File: config.mk
export PLATFORM = ihp-sg13g2
export DESIGN_NAME = fetch_sequencer_flat
export DESIGN_NICKNAME = d
export VERILOG_FILES = /design/src/rtl/fetch_sequencer_pkg.sv /design/src/rtl/fetch_sequencer_if.sv /design/src/rtl/fetch_next_pc.sv /design/src/rtl/fetch_sequencer.sv /design/src/flat_wrapper.sv
export SDC_FILE = /design/constraint.sdc
export NUM_CORES = 1
export LEC_CHECK = 0
export BUFFER_PORTS_ARGS = -buffer_cell sg13g2_buf_1
export CAP_MARGIN = 20
export CORE_MARGIN = 25
export CORE_UTILIZATION = 45
export CTS_BUF_LIST = sg13g2_buf_8
export DETAILED_ROUTE_END_ITERATION = 10
export PLACE_DENSITY_LB_ADDON = 0.2
export SLEW_MARGIN = 20
export SYNTH_ARGS = -nofsm -noshare
export SYNTH_HDL_FRONTEND = slang
export SYNTH_SLANG_ARGS = --single-unit
File: constraint.sdc
create_clock -name clk -period 1.4 [get_ports clk]
set_input_delay 0.35 -clock clk [delete_from_list [all_inputs] [get_ports clk]]
set_output_delay 0.35 -clock clk [all_outputs]
set_load 0.05 [all_outputs]
File: src/rtl/fetch_sequencer_pkg.sv
// Shared types and constants for the fetch-stage PC sequencer.
package fetch_sequencer_pkg;

  localparam int unsigned ADDR_W  = 9;
  localparam int unsigned BLOCK_W = 16;

  typedef logic [ADDR_W-1:0]  addr_t;
  typedef logic [BLOCK_W-1:0] block_t;

  typedef struct packed {
    addr_t  pc;
    block_t word;
  } inst_t;

  localparam block_t HALT_WORD = 16'hffff;
  localparam block_t NOP_WORD  = 16'h0000;

  typedef enum logic [1:0] {
    StRun,
    StRedirect,
    StDrain,
    StHalt
  } seq_state_t;

endpackage

File: src/rtl/fetch_sequencer_if.sv
// Fetch sequencer bus: redirect requests and the fetch output in, PC and status out.
interface fetch_sequencer_if;
  import fetch_sequencer_pkg::*;

  logic  branch_valid;
  addr_t branch_target;
  logic  jump_valid;
  addr_t jump_target;
  logic  consumed_inst;
  inst_t fetched_inst;
  addr_t pc;
  logic  do_branch;
  logic  do_jump;
  logic  halted;
  logic  draining;

  modport master (
    input  branch_valid, branch_target, jump_valid, jump_target, consumed_inst, fetched_inst,
    output pc, do_branch, do_jump, halted, draining
  );

  modport slave (
    output branch_valid, branch_target, jump_valid, jump_target, consumed_inst, fetched_inst,
    input  pc, do_branch, do_jump, halted, draining
  );

endinterface

File: src/rtl/fetch_next_pc.sv
// Combinational next-PC selection: branch over jump over sequential/hold, plus halt detect.
module fetch_next_pc
  import fetch_sequencer_pkg::*;
(
  input  seq_state_t state_i,
  input  addr_t      pc_i,
  input  logic       branch_valid_i,
  input  addr_t      branch_target_i,
  input  logic       jump_valid_i,
  input  addr_t      jump_target_i,
  input  logic       consumed_i,
  input  block_t     word_i,
  output addr_t      pc_o,
  output logic       branch_o,
  output logic       jump_o,
  output logic       halt_o
);

  always_comb begin
    pc_o     = pc_i;
    branch_o = 1'b0;
    jump_o   = 1'b0;
    halt_o   = 1'b0;
    unique case (state_i)
      StRun, StRedirect, StDrain: begin
        if (branch_valid_i) begin
          pc_o     = branch_target_i;
          branch_o = 1'b1;
        end else if (jump_valid_i) begin
          pc_o   = jump_target_i;
          jump_o = 1'b1;
        end else if (state_i != StDrain && consumed_i) begin
          // The word fetched right after a redirect is wrong-path, so it cannot halt us.
          if (state_i == StRun && word_i == HALT_WORD) begin
            halt_o = 1'b1;
          end else begin
            pc_o = pc_i + addr_t'(1);
          end
        end
      end
      StHalt: ;
      default: ;
    endcase
  end

endmodule

File: src/rtl/fetch_sequencer.sv
// Fetch-stage PC owner: redirect strobes, halt detection, drain window and front-end freeze.
module fetch_sequencer
  import fetch_sequencer_pkg::*;
#(
  parameter int unsigned DRAIN_CYCLES = 3
) (
  input logic                clk,
  input logic                rst,
  fetch_sequencer_if.master  seq_io
);

  localparam int unsigned CntW = 4;

  seq_state_t      state_q;
  addr_t           pc_q, pc_d;
  logic            do_branch_q, do_jump_q, halted_q, draining_q;
  logic [CntW-1:0] cnt_q;
  logic            take_branch, take_jump, halt_det, redirect;

  fetch_next_pc u_next_pc (
    .state_i         (state_q),
    .pc_i            (pc_q),
    .branch_valid_i  (seq_io.branch_valid),
    .branch_target_i (seq_io.branch_target),
    .jump_valid_i    (seq_io.jump_valid),
    .jump_target_i   (seq_io.jump_target),
    .consumed_i      (seq_io.consumed_inst),
    .word_i          (seq_io.fetched_inst.word),
    .pc_o            (pc_d),
    .branch_o        (take_branch),
    .jump_o          (take_jump),
    .halt_o          (halt_det)
  );

  assign redirect = take_branch | take_jump;

  always_ff @(posedge clk or negedge rst) begin
    if (!rst) begin
      state_q     <= StRun;
      pc_q        <= '0;
      do_branch_q <= 1'b0;
      do_jump_q   <= 1'b0;
      halted_q    <= 1'b0;
      draining_q  <= 1'b0;
      cnt_q       <= '0;
    end else begin
      pc_q        <= pc_d;
      do_branch_q <= take_branch;
      do_jump_q   <= take_jump;
      unique case (state_q)
        StRun: begin
          if (redirect) begin
            state_q <= StRedirect;
          end else if (halt_det) begin
            state_q    <= StDrain;
            draining_q <= 1'b1;
            cnt_q      <= CntW'(DRAIN_CYCLES - 1);
          end
        end
        StRedirect: state_q <= redirect ? StRedirect : StRun;
        StDrain: begin
          // An older redirect arriving in the window means the halt was on a wrong path.
          if (redirect) begin
            state_q    <= StRedirect;
            draining_q <= 1'b0;
          end else if (cnt_q == '0) begin
            state_q    <= StHalt;
            draining_q <= 1'b0;
            halted_q   <= 1'b1;
          end else begin
            cnt_q <= cnt_q - 1'b1;
          end
        end
        StHalt: ;
        default: state_q <= StRun;
      endcase
    end
  end

  assign seq_io.pc        = pc_q;
  assign seq_io.do_branch = do_branch_q;
  assign seq_io.do_jump   = do_jump_q;
  assign seq_io.halted    = halted_q;
  assign seq_io.draining  = draining_q;

endmodule

File: src/flat_wrapper.sv
// flat-port wrapper written by rule: the top's interface ports become plain ports
module fetch_sequencer_flat import fetch_sequencer_pkg::*;
#(
  parameter int unsigned DRAIN_CYCLES = 3
)
  (clk, rst, seq_io_branch_valid, seq_io_branch_target, seq_io_jump_valid, seq_io_jump_target, seq_io_consumed_inst, seq_io_fetched_inst, seq_io_pc, seq_io_do_branch, seq_io_do_jump, seq_io_halted, seq_io_draining);
  fetch_sequencer_if seq_io_i ();
  input logic clk;
  input logic rst;
  input wire logic [$bits(seq_io_i.branch_valid)-1:0] seq_io_branch_valid;
  input wire logic [$bits(seq_io_i.branch_target)-1:0] seq_io_branch_target;
  input wire logic [$bits(seq_io_i.jump_valid)-1:0] seq_io_jump_valid;
  input wire logic [$bits(seq_io_i.jump_target)-1:0] seq_io_jump_target;
  input wire logic [$bits(seq_io_i.consumed_inst)-1:0] seq_io_consumed_inst;
  input wire logic [$bits(seq_io_i.fetched_inst)-1:0] seq_io_fetched_inst;
  output wire logic [$bits(seq_io_i.pc)-1:0] seq_io_pc;
  output wire logic [$bits(seq_io_i.do_branch)-1:0] seq_io_do_branch;
  output wire logic [$bits(seq_io_i.do_jump)-1:0] seq_io_do_jump;
  output wire logic [$bits(seq_io_i.halted)-1:0] seq_io_halted;
  output wire logic [$bits(seq_io_i.draining)-1:0] seq_io_draining;
  assign seq_io_i.branch_valid = seq_io_branch_valid;
  assign seq_io_i.branch_target = seq_io_branch_target;
  assign seq_io_i.jump_valid = seq_io_jump_valid;
  assign seq_io_i.jump_target = seq_io_jump_target;
  assign seq_io_i.consumed_inst = seq_io_consumed_inst;
  assign seq_io_i.fetched_inst = seq_io_fetched_inst;
  assign seq_io_pc = seq_io_i.pc;
  assign seq_io_do_branch = seq_io_i.do_branch;
  assign seq_io_do_jump = seq_io_i.do_jump;
  assign seq_io_halted = seq_io_i.halted;
  assign seq_io_draining = seq_io_i.draining;
  fetch_sequencer #(.DRAIN_CYCLES(DRAIN_CYCLES)) u_core (.clk(clk), .rst(rst), .seq_io(seq_io_i));
endmodule
File: ihp-sg13g2_excerpts/config.mk
# From ihp-sg13g2/config.mk (excerpt)
# The design's config.mk overrides what is set with ?=.
export DONT_USE_CELLS += \
sg13g2_lgcp_1 \
sg13g2_sighold \
sg13g2_slgcp_1 \
sg13g2_dfrbp_2
export MIN_ROUTING_LAYER    ?= Metal2
export MAX_ROUTING_LAYER    ?= Metal5
File: ihp-sg13g2_excerpts/tech.lef
# From ihp-sg13g2/lef/sg13g2_tech.lef (excerpt)
LAYER Metal1
  TYPE ROUTING ;
  DIRECTION HORIZONTAL ;
  PITCH 0.42 ;
  WIDTH 0.16 ;
END Metal1
LAYER Metal2
  TYPE ROUTING ;
  DIRECTION VERTICAL ;
  PITCH 0.48 ;
  WIDTH 0.20 ;
END Metal2
LAYER Metal3
  TYPE ROUTING ;
  DIRECTION HORIZONTAL ;
  PITCH 0.42 ;
  WIDTH 0.20 ;
END Metal3
LAYER Metal4
  TYPE ROUTING ;
  DIRECTION VERTICAL ;
  PITCH 0.48 ;
  WIDTH 0.20 ;
END Metal4
LAYER Metal5
  TYPE ROUTING ;
  DIRECTION HORIZONTAL ;
  PITCH 0.42 ;
  WIDTH 0.20 ;
END Metal5
# From ihp-sg13g2/lef/sg13g2_stdcell.lef (excerpt)
SITE CoreSite
  CLASS CORE ;
  SIZE 0.48 BY 3.78 ;
END CoreSite
File: ihp-sg13g2_excerpts/setRC.tcl
# From ihp-sg13g2/setRC.tcl (excerpt)
# Resistance in kohm and capacitance in pF, per um of wire. Final timing uses extracted values instead.
set_layer_rc -layer Metal2 -resistance 2.53519E-03 -capacitance 1.69121E-04
set_layer_rc -layer Metal3 -resistance 1.54329E-03 -capacitance 1.82832E-04
set_layer_rc -layer Metal4 -resistance 6.31424E-04 -capacitance 1.66454E-04
set_layer_rc -layer Metal5 -resistance 6.84051E-04 -capacitance 8.57431E-05
set_wire_rc -signal -resistance 2.07259E-03 -capacitance 1.73072E-04
set_wire_rc -clock -resistance 2.48603E-03 -capacitance 1.44812E-04
File: ihp-sg13g2_excerpts/cells.lib
/* Excerpt of the cell library that the flow read, with its values unchanged. It holds, for a
   selection of cell families, the type with the most instances after synthesis (run 1). It also
   covers part of the worst setup path after layout (run 1). Some of that path's arcs have their
   delay table, in full. Where several tables fit an arc's edges, the slowest sets its delay; tables
   that set no delay on this path are left out. Everything else is left out. */
/* ihp-sg13g2/lib/sg13g2_stdcell_typ_1p20V_25C.lib */
library (sg13g2_stdcell_typ_1p20V_25C) {
  delay_model : table_lookup;
  capacitive_load_unit (1,pf);
  leakage_power_unit : "1pW";
  time_unit : "1ns";
  voltage_unit : "1V";
  input_threshold_pct_fall : 50;
  input_threshold_pct_rise : 50;
  nom_temperature : 25;
  nom_voltage : 1.2;
  output_threshold_pct_fall : 50;
  output_threshold_pct_rise : 50;
  slew_lower_threshold_pct_fall : 20;
  slew_lower_threshold_pct_rise : 20;
  slew_upper_threshold_pct_fall : 80;
  slew_upper_threshold_pct_rise : 80;
  operating_conditions (sg13g2_stdcell_typ_1p20V_25C) {
    process : 1;
    temperature : 25;
    voltage : 1.2;
  }
  lu_table_template (TIMING_DELAY_7x7ds1) {
    variable_1 : input_net_transition;
    variable_2 : total_output_net_capacitance;
  }
  cell (sg13g2_a21o_1) {
    area : 12.7008;
    pin (X) {
      direction : "output";
      function : "((A1*A2)+B1)";
      timing () {
        related_pin : "A2";
        timing_sense : positive_unate;
        timing_type : combinational;
        when : "!B1";
        cell_rise (TIMING_DELAY_7x7ds1) {
          index_1 ("0.0186, 0.0966, 0.174, 0.3294, 0.6408, 1.263, 2.5074");
          index_2 ("0.001, 0.0234, 0.039, 0.0648, 0.108, 0.18, 0.3");
          values ( \
            "0.0846909, 0.155278, 0.199183, 0.271057, 0.390935, 0.59023, 0.922085", \
            "0.117911, 0.188922, 0.232824, 0.304773, 0.424575, 0.62442, 0.95584", \
            "0.142171, 0.214277, 0.258252, 0.330322, 0.450171, 0.649512, 0.981379", \
            "0.17877, 0.252846, 0.296815, 0.3688, 0.488619, 0.687889, 1.01985", \
            "0.232075, 0.311295, 0.355585, 0.427341, 0.546953, 0.74658, 1.07855", \
            "0.304253, 0.394796, 0.439326, 0.510855, 0.629981, 0.829792, 1.16153", \
            "0.400099, 0.509819, 0.556676, 0.629451, 0.749362, 0.949057, 1.28164" \
          );
        }
      }
    }
    pin (A1) {
      direction : "input";
      capacitance : 0.00271758;
    }
    pin (A2) {
      direction : "input";
      capacitance : 0.00280734;
    }
    pin (B1) {
      direction : "input";
      capacitance : 0.00263163;
    }
  }
  cell (sg13g2_dfrbpq_1) {
    area : 48.9888;
    cell_leakage_power : 510.516;
    pin (Q) {
      direction : "output";
      function : "IQ";
    }
    pin (CLK) {
      direction : "input";
      capacitance : 0.00276968;
    }
    pin (D) {
      direction : "input";
      capacitance : 0.00141962;
    }
    pin (RESET_B) {
      direction : "input";
      capacitance : 0.00508666;
    }
    ff (IQ,IQN) {
      clear : "RESET_B'";
      clocked_on : "CLK";
      next_state : "D";
    }
  }
  cell (sg13g2_nand2_1) {
    area : 7.2576;
    cell_leakage_power : 81.2456;
    pin (Y) {
      direction : "output";
      function : "!(A*B)";
    }
    pin (A) {
      direction : "input";
      capacitance : 0.00288593;
    }
    pin (B) {
      direction : "input";
      capacitance : 0.00297812;
    }
  }
  cell (sg13g2_nand4_1) {
    area : 10.8864;
    pin (Y) {
      direction : "output";
      function : "!(A*B*C*D)";
      timing () {
        related_pin : "D";
        timing_sense : negative_unate;
        timing_type : combinational;
        cell_fall (TIMING_DELAY_7x7ds1) {
          index_1 ("0.0186, 0.0966, 0.174, 0.3294, 0.6408, 1.263, 2.5074");
          index_2 ("0.001, 0.0234, 0.039, 0.0648, 0.108, 0.18, 0.3");
          values ( \
            "0.0829563, 0.26089, 0.383439, 0.585524, 0.924268, 1.4886, 2.429", \
            "0.108794, 0.289985, 0.412895, 0.615797, 0.954387, 1.51909, 2.45905", \
            "0.1265, 0.313436, 0.436884, 0.639755, 0.978807, 1.54337, 2.48389", \
            "0.15249, 0.354015, 0.480567, 0.684932, 1.02435, 1.58912, 2.53059", \
            "0.187634, 0.422377, 0.557601, 0.77073, 1.11463, 1.68012, 2.62139", \
            "0.228723, 0.531543, 0.685669, 0.918641, 1.28188, 1.86062, 2.80524", \
            "0.284925, 0.693449, 0.885356, 1.15815, 1.56272, 2.18255, 3.1595" \
          );
        }
      }
    }
    pin (A) {
      direction : "input";
      capacitance : 0.00287103;
    }
    pin (B) {
      direction : "input";
      capacitance : 0.00301034;
    }
    pin (C) {
      direction : "input";
      capacitance : 0.00302907;
    }
    pin (D) {
      direction : "input";
      capacitance : 0.00299934;
    }
  }
  cell (sg13g2_nor2_1) {
    area : 7.2576;
    cell_leakage_power : 82.9235;
    pin (Y) {
      direction : "output";
      function : "!(A+B)";
    }
    pin (A) {
      direction : "input";
      capacitance : 0.00304068;
    }
    pin (B) {
      direction : "input";
      capacitance : 0.00291906;
    }
  }
  cell (sg13g2_nor4_2) {
    area : 21.7728;
    pin (Y) {
      direction : "output";
      function : "!(A+B+C+D)";
      timing () {
        related_pin : "B";
        timing_sense : negative_unate;
        timing_type : combinational;
        cell_rise (TIMING_DELAY_7x7ds1) {
          index_1 ("0.0186, 0.0966, 0.174, 0.3294, 0.6408, 1.263, 2.5074");
          index_2 ("0.001, 0.0468, 0.078, 0.1296, 0.216, 0.36, 0.6");
          values ( \
            "0.106402, 0.381209, 0.565723, 0.870422, 1.38039, 2.23012, 3.64633", \
            "0.131772, 0.407908, 0.592791, 0.898184, 1.40872, 2.25888, 3.6756", \
            "0.148284, 0.429142, 0.614416, 0.91995, 1.43094, 2.28123, 3.69725", \
            "0.171035, 0.469407, 0.655678, 0.961455, 1.47611, 2.32276, 3.73989", \
            "0.198486, 0.541047, 0.735455, 1.04524, 1.55715, 2.40812, 3.82583", \
            "0.229612, 0.652975, 0.869757, 1.19948, 1.724, 2.5772, 3.99471", \
            "0.283305, 0.82364, 1.08197, 1.45514, 2.02385, 2.90841, 4.33699" \
          );
        }
      }
    }
    pin (A) {
      direction : "input";
      capacitance : 0.00575888;
    }
    pin (B) {
      direction : "input";
      capacitance : 0.00571716;
    }
    pin (C) {
      direction : "input";
      capacitance : 0.00567206;
    }
    pin (D) {
      direction : "input";
      capacitance : 0.00553397;
    }
  }
  cell (sg13g2_o21ai_1) {
    area : 9.072;
    cell_leakage_power : 126.64;
    pin (Y) {
      direction : "output";
      function : "!((A1+A2)*B1)";
    }
    pin (A1) {
      direction : "input";
      capacitance : 0.00337155;
    }
    pin (A2) {
      direction : "input";
      capacitance : 0.0033406;
    }
    pin (B1) {
      direction : "input";
      capacitance : 0.00320963;
    }
  }
}
=== After elaboration in Yosys (flattened, before gate mapping) ===
Cells that the tools add are included.

* Bits in registers: 19
* Input port bits: 48
* Output and inout bits: 13
* Word-level logic and storage cells: 65

* $add $sub $neg: 2
* Equality and inequality tests: 11
* Mux-type cells: 30
* Bitwise logic cells: 2
* Reduce and logical (&&, ||, !) cells: 13

{| class="wikitable"
|+ Operators with widths
! kind !! count
|-
| two-way mux 9 bit || 4
|-
| equality test 16 bit, second input constant || 1
|-
| two-way mux 4 bit || 4
|-
| two-way mux 1 bit || 15
|-
| adder 9 x 1 -> 9 bit, second input constant || 1
|-
| AND reduction 3 bit || 3
|-
| two-way mux 2 bit || 4
|-
| inequality test 2 bit, second input constant || 4
|-
| one-hot mux 4 bit (2 select lines) || 1
|-
| inequality test 3 x 1 -> 1 bit, second input constant || 2
|-
| one-hot mux 2 bit (3 select lines) || 1
|-
| nonzero test 3 bit || 2
|-
| AND reduction 5 bit || 1
|-
| zero test 4 bit || 1
|-
| AND reduction 4 bit || 1
|-
| subtractor 4 x 1 -> 4 bit, second input constant || 1
|-
| inequality test 3 bit, second input constant || 1
|-
| OR reduction 3 bit || 1
|-
| equality test 2 x 1 -> 1 bit, second input constant || 1
|-
| equality test 2 bit, second input constant || 1
|-
| logical AND 1 bit || 2
|-
| zero test 2 bit || 1
|-
| inequality test 2 x 1 -> 1 bit, second input constant || 1
|-
| one-hot mux 1 bit (2 select lines) || 1
|-
| 3 further kinds || 3
|}

=== Depth between registers and ports, before layout ===
Gate-level depths: netlist (run 1).

* Depth after elaboration: 10
* Mapped depth: 9
* Depth with buffers taken out: 5

=== Modules after synthesis ===
A second synthesis (run 1) with hierarchy kept.

* Cell total of the unflattened synthesis: 147
* Area, all modules: 2,184.3 um^2

{| class="wikitable"
|+ Modules (own cells, without submodules)
! module !! instances !! cells each !! area each (um^2) !! seq. area each (um^2)
|-
| fetch_sequencer || 1 || 55 || 1,271.9 || 930.8
|-
| fetch_next_pc || 1 || 92 || 912.4 || 0.0
|}

=== Worst setup path after synthesis (run 1) ===
Ideal clock, no wire load.

* Path type: input port to flip-flop
* Start point: input port seq_io_branch_valid
* End point: register u_core.pc_q[6], in the netlist u_core.seq_io.pc[6]
* Library setup time: 129 ps
* Arrival: 1,117 ps
* Required time: 1,271 ps
* Path slack: 154 ps
* Stages on the path: 8
* Path buffers: 3
* Cell sequence: buf_8 or3_1 nor4_2 a21o_1 buf_8 buf_8 o21ai_1 o21ai_1

* Cells in the longest elaborated chain, start to end: 2
* Elaborated cells between the ends (all ways): 4
* Classes of those cells: eq/ne (1); mux (1); reduce/logical (2)

{| class="wikitable"
|+ RTL lines
! item !! RTL line !! source
|-
| from (decl) || flat_wrapper.sv:10 || <nowiki>input wire logic [$bits(seq_io_i.branch_valid)-1:0] seq_io_branch_valid;</nowiki>
|-
| inequality test 3 bit (no source line) or nonzero test 3 bit (tied branches) || -- ||
|-
| AND reduction 3 bit (no source line) || -- ||
|-
| to (signal assigned) || fetch_sequencer.sv:47 || <nowiki>pc_q <= pc_d;</nowiki>
|-
| to (decl) || fetch_sequencer.sv:15 || <nowiki>addr_t pc_q, pc_d;</nowiki>
|}

Several ways; a longest one is shown, not always the timed one.
A chain may end at the register's enable or synchronous reset.

=== Worst setup path after layout (run 1) ===
* Start point: input port seq_io_fetched_inst[4]
* End point: register u_core.pc_q[6], in the netlist u_core.seq_io.pc[6]

* Cells in the longest elaborated chain, start to end: 4

{| class="wikitable"
|+ RTL lines
! item !! RTL line !! source
|-
| from (decl) || flat_wrapper.sv:15 || <nowiki>input wire logic [$bits(seq_io_i.fetched_inst)-1:0] seq_io_fetched_inst;</nowiki>
|-
| equality test 16 bit || fetch_next_pc.sv:34 || <nowiki>if (state_i == StRun && word_i == HALT_WORD) begin</nowiki>
|-
| logical AND 1 bit || fetch_next_pc.sv:34 ||
|-
| inequality test 3 bit (no source line) || -- ||
|-
| AND reduction 3 bit (no source line) || -- ||
|}

Every way passes these cells.

=== Cells and area after synthesis (run 1), for the excerpt's cell types ===
{| class="wikitable"
|+ Cells by type
! cell type !! count !! total area (um^2)
|-
| dfrbpq_1 || 19 || 930.8
|-
| o21ai_1 || 19 || 172.4
|-
| nor2_1 || 13 || 94.3
|-
| nand2_1 || 10 || 72.6
|-
| a21o_1 || 4 || 50.8
|-
| nand4_1 || 4 || 43.5
|-
| nor4_2 || 1 || 21.8
|-
| types not in the excerpt (20) || 73 || 758.2
|-
| all cells || 143 || 2,144.4
|}

=== Worst setup path after layout (run 1), arc by arc ===
With extracted wires. A load is pins plus wire; the timer also models wire resistance, so a delay can differ from the table's value at that load.

* Path type: input port to flip-flop
* Arrival at the input port: 0.3500 ns

{| class="wikitable"
|+ Arc by arc
! cell type !! arc !! edge in and out !! wire delay to the input (ns) !! input transition (ns) !! load (pF) !! cell delay (ns)
|-
| buf_1 || A -> X || rise -> rise || 0.0001 || 0.0001 || 0.0085 || 0.0638
|-
| nand4_1 || D -> Y || rise -> fall || 0.0001 || 0.0427 || 0.0077 || 0.1441
|-
| nor4_2 || B -> Y || fall -> rise || 0.0001 || 0.1181 || 0.0116 || 0.2005
|-
| a21o_1 || A2 -> X || rise -> rise || 0.0001 || 0.1569 || 0.0244 || 0.2112
|-
| buf_1 || A -> X || rise -> rise || 0.0004 || 0.1090 || 0.0218 || 0.1480
|-
| o21ai_1 || A1 -> Y || rise -> fall || 0.0001 || 0.0968 || 0.0041 || 0.0877
|-
| o21ai_1 || B1 -> Y || fall -> rise || 0.0000 || 0.0511 || 0.0030 || 0.0437
|}

* Arrival: 1.2498 ns
* Required time: 1.4087 ns
* Path slack: 0.1588 ns

==> results.md, run 1 <==
Die:
- The initial utilization of the core area, before any placement, comes to 0.490.
- The boundary pin count is 61.
- The floorplan step set the die height to roughly 120 µm.
- The die covers 0.0142 mm².
- The number of tap cells inserted is 0.
- The die is between 100 and 150 µm wide.
- In this run the standard cell core region covers ~0.0044 mm².
- After floorplanning, the core was divided into 17 placement rows.

Power and ir drop:
- The power density over the cells is 541 mW/mm².
- The leakage power is roughly 120 nW.
- VDD sags by at most 0.00364 V.

Timing:
- The clock skew after layout is roughly 0.0028 ns.
- At the pin with the least slew margin, the transition time is 0.294 ns.
- The max-fanout violation count is 0.
- In the final timing run, aggregate negative setup slack is 0 ns.
- The worst pin sits at a relative slew slack of 0.883.
- The number of endpoints with negative hold slack in the final report was 0.
- The minimum period implied by the final worst setup slack is 1.24 ns.
- The part of the cycle the worst path needs is 0.887.
- Setup repair after global routing left no endpoint under its margin.
- The final max-slew violation count is 0.
- The number of failing setup endpoints in the final timing report is 0.
- The highest achievable clock rate is around 810 MHz.

Detailed routing:
- For this block, the initial DRC count from the detailed router was between 100 and 150.
- The detailed-route wire length is between 5 and 6 mm.
- Dividing the detail-routed via count by the number of cells gives 6.10.
- The routed wirelength normalized by instance count is 26.2 µm.
- For this block, the via count after detailed routing is around 1300.
- For this run, design rule violations remaining after detail routing come to 0.
- The iteration count of the initial detailed-routing pass is 4.
- The number of routed nets with antenna violations is 0.

Synthesis:
- The number of nets in the synthesized netlist is about 190.
- The average cell area after synthesis is 15.0 µm².
- The largest area contributor in the synthesized netlist is sg13g2_dfrbpq_1.
- After synthesis the netlist holds a flip-flop and latch count of 19.
- The number of distinct library cell variants in the gate-level netlist after synthesis is 27.
- Of the post-synthesis cell area, the dominant cell type holds 0.434.
- Synthesis handed over a netlist of around 140 instances.
- The most instantiated flip-flop cell in the synthesis netlist is sg13g2_dfrbpq_1.
- Of the synthesized area, sequential elements account for 0.434.
- By area the synthesized netlist is led by sg13g2_dfrbpq_1 (43%), sg13g2_o21ai_1 (8.0%), sg13g2_buf_8 (4.4%), sg13g2_nor2_1 (4.4%), sg13g2_a21oi_1 (3.8%).
- After synthesis the cells add up to between 0.002 and 0.0025 mm².
- For this run, the number of Yosys warnings is 1.

Global routing:
- The global-route wire length before repair is 8.35 mm.
- For this run the aggregate overflow at the end of global routing stands at 0.
- The number of antenna violations at the first check in global routing was 0.
- The via count of the first global-routing pass is 1229.
- In the global route stage, overall resource usage came out at 0.0549.
- Entering global routing, the biggest net connects 9 pins.

Placement:
- Routability-driven placement finished with a final weighted congestion of between 0.5 and 0.6.
- The number of buffers inserted by port buffering is between 50 and 60.
- After detailed placement, the total cell area comes to 0.00252 mm².
- The wire-length estimate of the detail-placed layout is about 4.6 mm.

Clocking:
- The clock root buffer is sg13g2_buf_8.
- The clock net in this run drives a total of 19 sinks.
- Counting along the longest clock path gives a buffer depth of 2.
- The TritonCTS clock tree is built.
- Post-CTS repair changed the size of 0 cells.
- The insertion delay to the later sink of the worst-skew pair is between 0.1 and 0.15 ns.
- The number of clock buffers added by TritonCTS is 5.
- The number of buffers added for setup after CTS is 0.
- The clock-pin transition on the worst setup and hold timing paths is 0.03 ns.
- In this run, post-CTS hold repair placed 0 buffers.
- The clock tree synthesis step divided the H-tree into 2 levels.

Worst setup path:
- Along the worst path, the maximum fanout reaches 6.
- The worst setup path is launched from an input port.
- The type of element capturing the critical path is a register.
- The critical path required time is ~1.4 ns.
- For the worst setup path, the data arrival time is approximately 1.3 ns.
- The critical path is of the input port to register type.

Cells and area:
- The relative area change from synthesis to final layout is 23.1%.
- The commonest non-fill, non-tap cell in the layout is sg13g2_buf_1.
- The number of antenna cells inserted is 0.
- In the layout the commonest cells are sg13g2_buf_1 (65), sg13g2_o21ai_1 (19), sg13g2_dfrbpq_1 (19), sg13g2_nor2_1 (13).
- The post-layout net count is around 260.
- In the final layout, the share of cells above drive strength 1 is 0.0478.
- After routing the design area is 0.00264 mm².

Hold path:
- The tightest min-delay check is of the register to register type.

Status:
- The run finished with clean final reports.

Flow run:
- The number of maximum-capacitance constraint violations is 0.
## power breakdown
| part | switching, W | internal [W] |
|---|---|---|
| logic | 0.000138 | 0.0000698 |
| registers | 0.0000349 | 0.000781 |
| clock network | 0.000139 | 0.000265 |
## layer usage
layer / up-vias / GRT usage / routed length (µm) / share of wire
Metal1: 664 / - / - / -
Metal2: 565 / 0.161 / 3280 / 0.60
Metal3: 46 / 0.0704 / 1940 / 0.35
Metal4: 0 / 0 / 257 / 0.047
Metal5: - / 0 / 0 / 0
## stage by stage
step | total power (W) | std cells | hold slack, ns | worst slack, ns | util
after floorplan | 0.000954 | 143 | 0.251 | 0.154 | -
after global placement | 0.00102 | 203 | 0.263 | 0.0483 | 0.575
after global routing | 0.00148 | 209 | 0.297 | 0.0845 | 0.603
final | 0.00143 | 209 | 0.281 | 0.159 | 0.603
after detailed placement | 0.00103 | 203 | 0.279 | 0.0168 | 0.575
after CTS | 0.00144 | 209 | 0.285 | 0.161 | 0.603
## layout make-up
cell class,instances,area (µm²)
fillers,259,1740
multi-input cells,108,1050
repair buffers,67,490
clock inverters,1,5.44
inverters,9,49.0
flip-flops and latches,19,931
clock buffers,5,118
## state kept, by name, indices dropped and copies added, names as in the netlist
| signal | cells |
|---|---|
| u_core.seq_io.halted | 1 |
| u_core.seq_io.do_jump | 1 |
| u_core.cnt_q | 4 |
| u_core.seq_io.pc | 9 |
| u_core.seq_io.do_branch | 1 |
| u_core.seq_io.draining | 1 |
| u_core.state_q | 2 |
## final timing paths
check / from / slack (ns) / depth (start not counted) / to
hold / removal: u_core.seq_io.halted / 0.28 / 1 / u_core.seq_io.halted
min in group asynchronous: rst / 0.50 / 1 / u_core.cnt_q[1]
max in group asynchronous: rst / 0.66 / 2 / u_core.seq_io.pc[0]
setup / recovery: seq_io_fetched_inst[4] / 0.16 / 7 / u_core.seq_io.pc[6]
setup reg to reg: u_core.state_q[1] / 0.21 / 6 / u_core.seq_io.pc[6]
hold reg to reg: u_core.seq_io.halted / 0.28 / 1 / u_core.seq_io.halted
## worst max-delay path, cell delays in order
cell	delay [ns]
sg13g2_buf_1	0.06
sg13g2_nand4_1	0.14
sg13g2_nor4_2	0.20
sg13g2_a21o_1	0.21
sg13g2_buf_1	0.15
sg13g2_o21ai_1	0.09
sg13g2_o21ai_1	0.04
## logic make-up after synthesis
family,synth area share
flops,0.434
simple gates,0.277
buf+inv,0.0778
compound gates,0.211
## Yosys cell counts, types with 3 or more instances
| library cell | count |
|---|---|
| sg13g2_nor2b_1 | 4 |
| sg13g2_a21o_1 | 4 |
| sg13g2_a221oi_1 | 4 |
| sg13g2_nor3_1 | 3 |
| sg13g2_or2_1 | 3 |
| sg13g2_a21oi_1 | 9 |
| sg13g2_nor4_1 | 3 |
| sg13g2_buf_8 | 4 |
| sg13g2_nor2_1 | 13 |
| sg13g2_dfrbpq_1 | 19 |
| sg13g2_o21ai_1 | 19 |
| sg13g2_nand4_1 | 4 |
| sg13g2_nand3_1 | 7 |
| sg13g2_inv_1 | 9 |
| sg13g2_and2_1 | 8 |
| sg13g2_nand2_1 | 10 |
| sg13g2_a22oi_1 | 7 |
Power figures use the tool's default switching activity.
==> run 2: changes to the inputs <==
- CAP_MARGIN: 20 -> default
- GPL_TIMING_DRIVEN: default -> 0
- SETUP_SLACK_MARGIN: default -> 0.15
==> results.md, run 2 (same netlist as run 1, synthesis figures left out) <==
Status:
- The flow ran to the end, but the final reports show violations.
- The final reports fail on setup timing.

Die:
- The effective utilization at floorplan is 0.490 (unchanged).
- The core outline area is 0.00438 mm² (unchanged).
- The horizontal extent of the die is 119 µm (unchanged).
- The chip height is 119 µm (unchanged).
- The number of tap cells inserted is 0 (unchanged).
- The boundary pin count is 61 (unchanged).
- The total die area is 0.0142 mm² (unchanged).
- The number of placement rows is 17 (unchanged).

Clocking:
- The clock root buffer is sg13g2_buf_8.
- The TritonCTS clock tree is built.
- The clock-pin transition on the worst setup and hold timing paths is 0.02 ns (about the same).
- The depth of the CTS H-tree came to 2 (unchanged).
- The total clock sinks came to 19 (unchanged).
- The TritonCTS buffer count is 5 (unchanged).
- The maximum root-to-sink buffer count is 2 (unchanged).
- The insertion delay to the later sink of the worst-skew pair is 0.14 ns (about the same).
- The cts-stage hold buffer count is 0 (unchanged).

Flow run:
- The number of maximum-capacitance constraint violations is 0 (unchanged).

Global routing:
- The maximum number of pins on one net before global-route repair is 9 (unchanged).
- The number of antenna violations at the first check in global routing is 0 (unchanged).
- The via count of the first global-routing pass is 1374 (+12%).
- The global-route wire length before repair came to 9.45 mm (+13%).
- The global routing Metal2 resource utilization is 0.172 (+0.0120).
- The overall fraction of global-route tracks in use came to 0.0612 (+0.00622).
- The global-route track usage on Metal3 is 0.0785 (+0.00813).
- The global-route Metal4 utilization is 0.00598 (+0.00598).
- The aggregate global routing overflow came to 0 (unchanged).
- The most crowded layer after global routing is Metal2.

Worst setup path:
- The buffer and inverter count on the worst path is 8 (+6).
- STA classifies the critical path startpoint as an input port.
- The critical path goes through buf_16 > buf_16 > buf_16 > or3_1 > nor4_2 > buf_1 > buf_1 > buf_2 > buf_2 > buf_2 > and3_1 > o21ai_1 > a21o_1.
- The type of element capturing the critical path is a register.
- The category of the most critical setup path is input port to register.
- The signal arrival time at the worst endpoint is 1.52 ns (+0.27 ns).
- Broken down by cell family, the worst path's largest delay share belongs to buffers and inverters.
- The critical path required time is 1.42 ns (about the same).
- The slowest stage of the critical path belongs to the cell sg13g2_or3_1.
- The delay of the slowest critical-path stage is 0.14 ns (-0.07 ns).
- The top fanout value on the critical path is 2 (-4).

Timing:
- The final max-slew violation count is 0 (unchanged).
- The number of failing setup endpoints in the final timing report is 11 (+11).
- The clock skew after layout is 0.00144 ns (-0.00138 ns).
- The setup slack after layout is -0.0961 ns (-0.255 ns).
- The max-fanout violation count is 0 (unchanged).
- Setup repair after global routing could not meet its margin everywhere.
- The minimum hold slack is 0.283 ns (+0.00174 ns).
- The number of endpoints with negative hold slack in the final report is 0 (unchanged).
- The highest achievable clock rate is 668 MHz (-17%).
- The minimum period implied by the final worst setup slack is 1.50 ns (+0.255 ns).
- The part of the cycle the worst path needs is 1.07 (+0.182).
- The relative slew slack is 0.884 (+0.00112).
- The transition time at the pin with the least slew margin was 0.291 ns (-0.00281 ns).
- The summed negative setup slack over all endpoints is -0.401 ns (-0.401 ns).

Cells and area:
- The number of flip-flops in the largest register is 9 (unchanged).
- The commonest non-fill, non-tap cell in the layout is sg13g2_buf_1.
- The core occupancy in the finished layout was 0.718 (+0.115).
- The post-layout net count is 274 (+6.2%).
- Compared with the post-synthesis result, the final layout area differs by 46.6%.
- The number of antenna cells inserted is 0 (unchanged).
- The library cells used most frequently in the layout, excluding fill and tap cells, are sg13g2_buf_1 (64), sg13g2_o21ai_1 (19), sg13g2_dfrbpq_1 (19), sg13g2_nor2_1 (13).
- The layout cell share with drive strength beyond 1 is 0.138 (+0.0899).

Power and ir drop:
- The switching share of power is 0.221 (+0.00248).
- The power density over the cells is 474 mW/mm² (-12%).
- The internal portion of total power is 0.00116 W (+4.0%).
- The fraction of power consumed by sequential logic is 0.551 (-0.021).
- The leakage power came to 103 nW (-12%).
- The peak supply drop is 0.00309 V (-15%).
- The power spent charging and discharging nets came to 0.000329 W (+5.5%).
- The part of the power in combinational logic is 0.178 (+0.033).
- The clock network power share is 0.271 (-0.012).

Hold path:
- The tightest min-delay check is of the register to register type.

Detailed routing:
- The iteration count of the initial detailed-routing pass came to 4 (unchanged).
- The detailed-route wire length came to 6.26 mm (+14%).
- The via total after detailed routing is 1350 (+5.9%).
- The sum of routed wire segments on Metal2 was 3.66 mm (+12%).
- The number of routed nets with antenna violations was 0 (unchanged).
- The initial detailed-routing violation count is 68 (-41%).
- The vias per cell is 6.00 (-1.6%).
- The post-route DRC violation count was 0 (unchanged).
- The wire length on Metal4 is 357 µm (+39%).
- The routed wirelength normalized by instance count is 27.8 µm (+6.2%).
- The Metal3 wire length is 2.24 mm (+16%).

Placement:
- The number of buffers inserted by port buffering came to 50 (-2.0%).
- The detailed-placement wirelength estimate was 4.75 mm (+2.6%).
- The last weighted congestion value of the routability-driven placer was 0.527 (+3.1%).
- The worst slack at placement was -0.600 ns (-0.617 ns).
## run 2: worst paths after layout
kind                                           start               endpoint  slack (ns)  cells past startpoint
worst max-delay path               seq_io_jump_valid        u_core.cnt_q[2]        -0.1                     13
worst min-delay path            u_core.seq_io.halted   u_core.seq_io.halted        0.28                      1
worst max register to register     u_core.state_q[1]        u_core.cnt_q[2]        0.02                     10
worst min register to register  u_core.seq_io.halted   u_core.seq_io.halted        0.28                      1
max in group asynchronous                        rst        u_core.cnt_q[2]        0.57                      3
min in group asynchronous                        rst  u_core.seq_io.do_jump        0.53                      2
## run 2: area by class of cell
class / count / area, µm²
multi-input cells: 108 / 1070
plain buffers: 7 / 163
flip-flops and latches: 19 / 931
repair buffers: 76 / 811
fillers: 213 / 1240
clock buffers: 5 / 118
inverters: 9 / 49.0
clock inverters: 1 / 5.44
## run 2: stage by stage
| stage | area (µm²) | std cells | total power, W |
|---|---|---|---|
| 2_1_floorplan | 2140 | 143 | 0.000954 |
| 3_3_place_gp | 2510 | 193 | 0.00103 |
| 3_5_place_dp | 2570 | 202 | 0.00104 |
| 4_1_cts | 3070 | 223 | 0.00149 |
| 5_1_grt | 3140 | 225 | 0.00154 |
| 6_report | 3140 | 225 | 0.00149 |
## run 2: repair_timing
action                                  4_1_cts  5_1_grt
setup buffers                                15        2
gates resized for setup                      26       11
endpoints found under the hold margin         0        0
pin swaps                                    12        8
endpoints found under the setup margin       16       16
## run 2: power groups by stage
stage	sequential (W)	combinational [W]	clock [W]
final	0.000820	0.000265	0.000404
after CTS	0.000819	0.000257	0.000414
after global placement	0.000819	0.000208	0
after global routing	0.000826	0.000284	0.000434
after detailed placement	0.000823	0.000218	0
after floorplan	0.000873	0.0000805	0
## run 2: routing by layer
layer,up-vias,part of all wire
Metal5,-,0
Metal4,0,0.057
Metal3,47,0.36
Metal2,607,0.59
Metal1,696,-
==> run 3: changes to the inputs <==
- clock period: 1.4 -> 1.78 ns (I/O delays scaled with it)
==> results.md, run 3 (same netlist as run 1, synthesis figures left out) <==
Status:
- The run finished with clean final reports.

Global routing:
- The via count of the first global-routing pass is 1304 (-5.1%).
- The aggregate global routing overflow is 0 (unchanged).
- The overall fraction of global-route tracks in use is 0.0562 (-0.00499).
- The number of antenna violations at the first check in global routing was 0 (unchanged).
- The maximum number of pins on one net before global-route repair is 9 (unchanged).
- The global-route wire length before repair is 8.78 mm (-7.2%).

Die:
- The number of tap cells inserted is 0 (unchanged).
- The total die area is 0.0142 mm² (unchanged).
- The core outline area came to 0.00438 mm² (unchanged).
- The chip height is 119 µm (unchanged).
- The horizontal extent of the die was 119 µm (unchanged).
- The boundary pin count was 61 (unchanged).
- The effective utilization at floorplan is 0.490 (unchanged).
- The number of placement rows came to 17 (unchanged).

Detailed routing:
- The vias per cell is 6.07 (+1.1%).
- The routed wirelength normalized by instance count is 26.8 µm (-3.8%).
- The iteration count of the initial detailed-routing pass came to 4 (unchanged).
- The via total after detailed routing is 1323 (-2.0%).
- The number of routed nets with antenna violations was 0 (unchanged).
- The detailed-route wire length is 5.83 mm (-6.8%).
- The post-route DRC violation count is 0 (unchanged).
- The initial detailed-routing violation count is 81 (+19%).

Timing:
- The relative slew slack is 0.890 (+0.00581).
- The number of failing setup endpoints in the final timing report came to 0 (-11).
- The setup slack after layout is 0.145 ns (+0.241 ns).
- The clock skew after layout is 0.00172 ns (+0.000278 ns).
- Setup repair after global routing could not meet its margin everywhere.
- The summed negative setup slack over all endpoints is 0 ns (+0.401 ns).
- The highest achievable clock rate is ~610 MHz.
- The transition time at the pin with the least slew margin is 0.277 ns (-0.0146 ns).
- The max-fanout violation count is 0 (unchanged).
- The final max-slew violation count was 0 (unchanged).
- The worst path needs roughly 1.6 ns of the cycle, external delays included.
- The part of the cycle the worst path needs is 0.919.
- The number of endpoints with negative hold slack in the final report was 0 (unchanged).

Clocking:
- The TritonCTS buffer count is 5 (unchanged).
- The root buffer cell chosen for the clock tree is sg13g2_buf_8.
- The total clock sinks was 19 (unchanged).
- TritonCTS built the clock tree.
- The maximum root-to-sink buffer count is 2 (unchanged).
- The insertion delay to the later sink of the worst-skew pair came to 0.14 ns (about the same).
- The clock-pin transition on the worst setup and hold timing paths came to 0.02 ns (about the same).
- The depth of the CTS H-tree came to 2 (unchanged).

Cells and area:
- In the layout the commonest cells are sg13g2_buf_1 (66), sg13g2_o21ai_1 (19), sg13g2_dfrbpq_1 (19), sg13g2_nor2_1 (13).
- The number of antenna cells inserted is 0 (unchanged).
- The count of fill cells added during filler insertion is 229 (+7.5%).
- The footprint of the flip-flops and latches is 931 µm² (unchanged).
- The number of flip-flops in the largest register is 9 (unchanged).
- The commonest non-fill, non-tap cell in the layout is sg13g2_buf_1.
- The layout cell share with drive strength beyond 1 was 0.0872 (-0.0506).
- From synthesis to final layout, the design area changed by 35.6%.
- The multi-input logic area came to 0.00106 mm² (-0.85%).
- The post-layout net count was 267 (-2.6%).
- The number of cells in the finished layout apart from fillers was 218 (-3.1%).

Worst setup path:
- STA classifies the critical path startpoint as an input port.
- The buffer and inverter count on the worst path came to 8 (unchanged).
- The top fanout value on the critical path came to 3 (+1).
- The critical path required time is 1.80 ns (+0.38 ns).
- By startpoint and endpoint, the worst setup path is classified as input port to register.
- The signal arrival time at the worst endpoint was 1.66 ns (+0.14 ns).
- Walking the worst path, the cells encountered are buf_16 > buf_16 > buf_16 > or3_1 > nor4_2 > buf_1 > buf_1 > buf_1 > buf_1 > buf_1 > and3_1 > o21ai_1 > a21o_1.
- The delay of the slowest critical-path stage was 0.17 ns (+0.03 ns).
- The master of the slowest instance on the critical path is sg13g2_nor4_2.
- The critical path's most frequent cell is sg13g2_buf_1.
- Grouping stages by cell kind, the critical path spends the most delay in buffers and inverters.
- STA classifies the critical path endpoint as a register.

Hold path:
- The type of the tightest min-delay check is register to register.

Placement:
- The last weighted congestion value of the routability-driven placer was 0.527 (unchanged).
- The number of buffers inserted by port buffering was 50 (unchanged).
- The detailed-placement wirelength estimate is 4.75 mm (unchanged).
- The worst slack at placement is -0.315 ns (+0.285 ns).
- The number of placed cells counting well taps is 202 (unchanged).

Power and ir drop:
- The peak supply drop came to 0.00397 V (+29%).
- The leakage power is 111 nW (+7.2%).
- The power density over the cells was 395 mW/mm² (-17%).

Flow run:
- The number of maximum-capacitance constraint violations was 0 (unchanged).
## run 3: cell types whose count changed in the layout (fill, tap and decap cells not counted)
cell	previous run	this run
sg13g2_buf_1	64	66
sg13g2_buf_16	7	3
sg13g2_and2_1	7	8
sg13g2_nand2_2	2	0
sg13g2_nand2_1	8	10
sg13g2_buf_8	10	9
sg13g2_buf_2	5	1
sg13g2_and2_2	1	0
## run 3: stage by stage
stage	total power (W)	utilization	cell area (µm²)	hold slack (ns)
global route	0.00119	0.664	2910	0.305
finish	0.00115	0.664	2910	0.280
floorplan	0.000750	-	2140	0.251
CTS	0.00114	0.630	2760	0.285
global placement	0.000808	0.572	2510	0.262
detailed placement	0.000819	0.587	2570	0.278
## run 3: what timing repair did
action                     4_1_cts  5_1_grt
gates cloned                     0        0
setup endpoints to repair        9        6
setup buffers                    6        4
hold buffers                     0        0
resized for setup                6       10
pin swaps                        2        4
## run 3: area by class of cell
class | instances | share of cell area
Sequential cell | 19 | 0.320
Inverter | 9 | 0.0168
Buffer | 7 | 0.0480
Clock inverter | 1 | 0.00187
Multi-Input combinational cell | 108 | 0.364
Timing Repair Buffer | 69 | 0.209
Clock buffer | 5 | 0.0405
## run 3: final timing paths
kind / from / endpoint / slack (ns) / depth (start not counted)
min in group asynchronous: rst / u_core.seq_io.pc[8] / 0.62 / 2
max: seq_io_jump_valid / u_core.cnt_q[2] / 0.15 / 13
max reg2reg: u_core.state_q[1] / u_core.cnt_q[2] / 0.40 / 10
min reg2reg: u_core.seq_io.halted / u_core.seq_io.halted / 0.28 / 1
max in group asynchronous: rst / u_core.cnt_q[1] / 0.86 / 3
min: u_core.seq_io.halted / u_core.seq_io.halted / 0.28 / 1
## run 3: layer usage
metal	part of all wire	wire length [µm]	up-vias	global-route usage
Metal1	-	-	683	-
Metal2	0.58	3410	587	0.159
Metal3	0.37	2140	53	0.0737
Metal4	0.049	285	0	0.00266
Metal5	0	0	-	0
## run 3: where the power goes
part           internal [W]  switching, W
Sequential         0.000614     0.0000303
Clock              0.000208      0.000110
Combinational     0.0000750      0.000113
Total              0.000897      0.000253
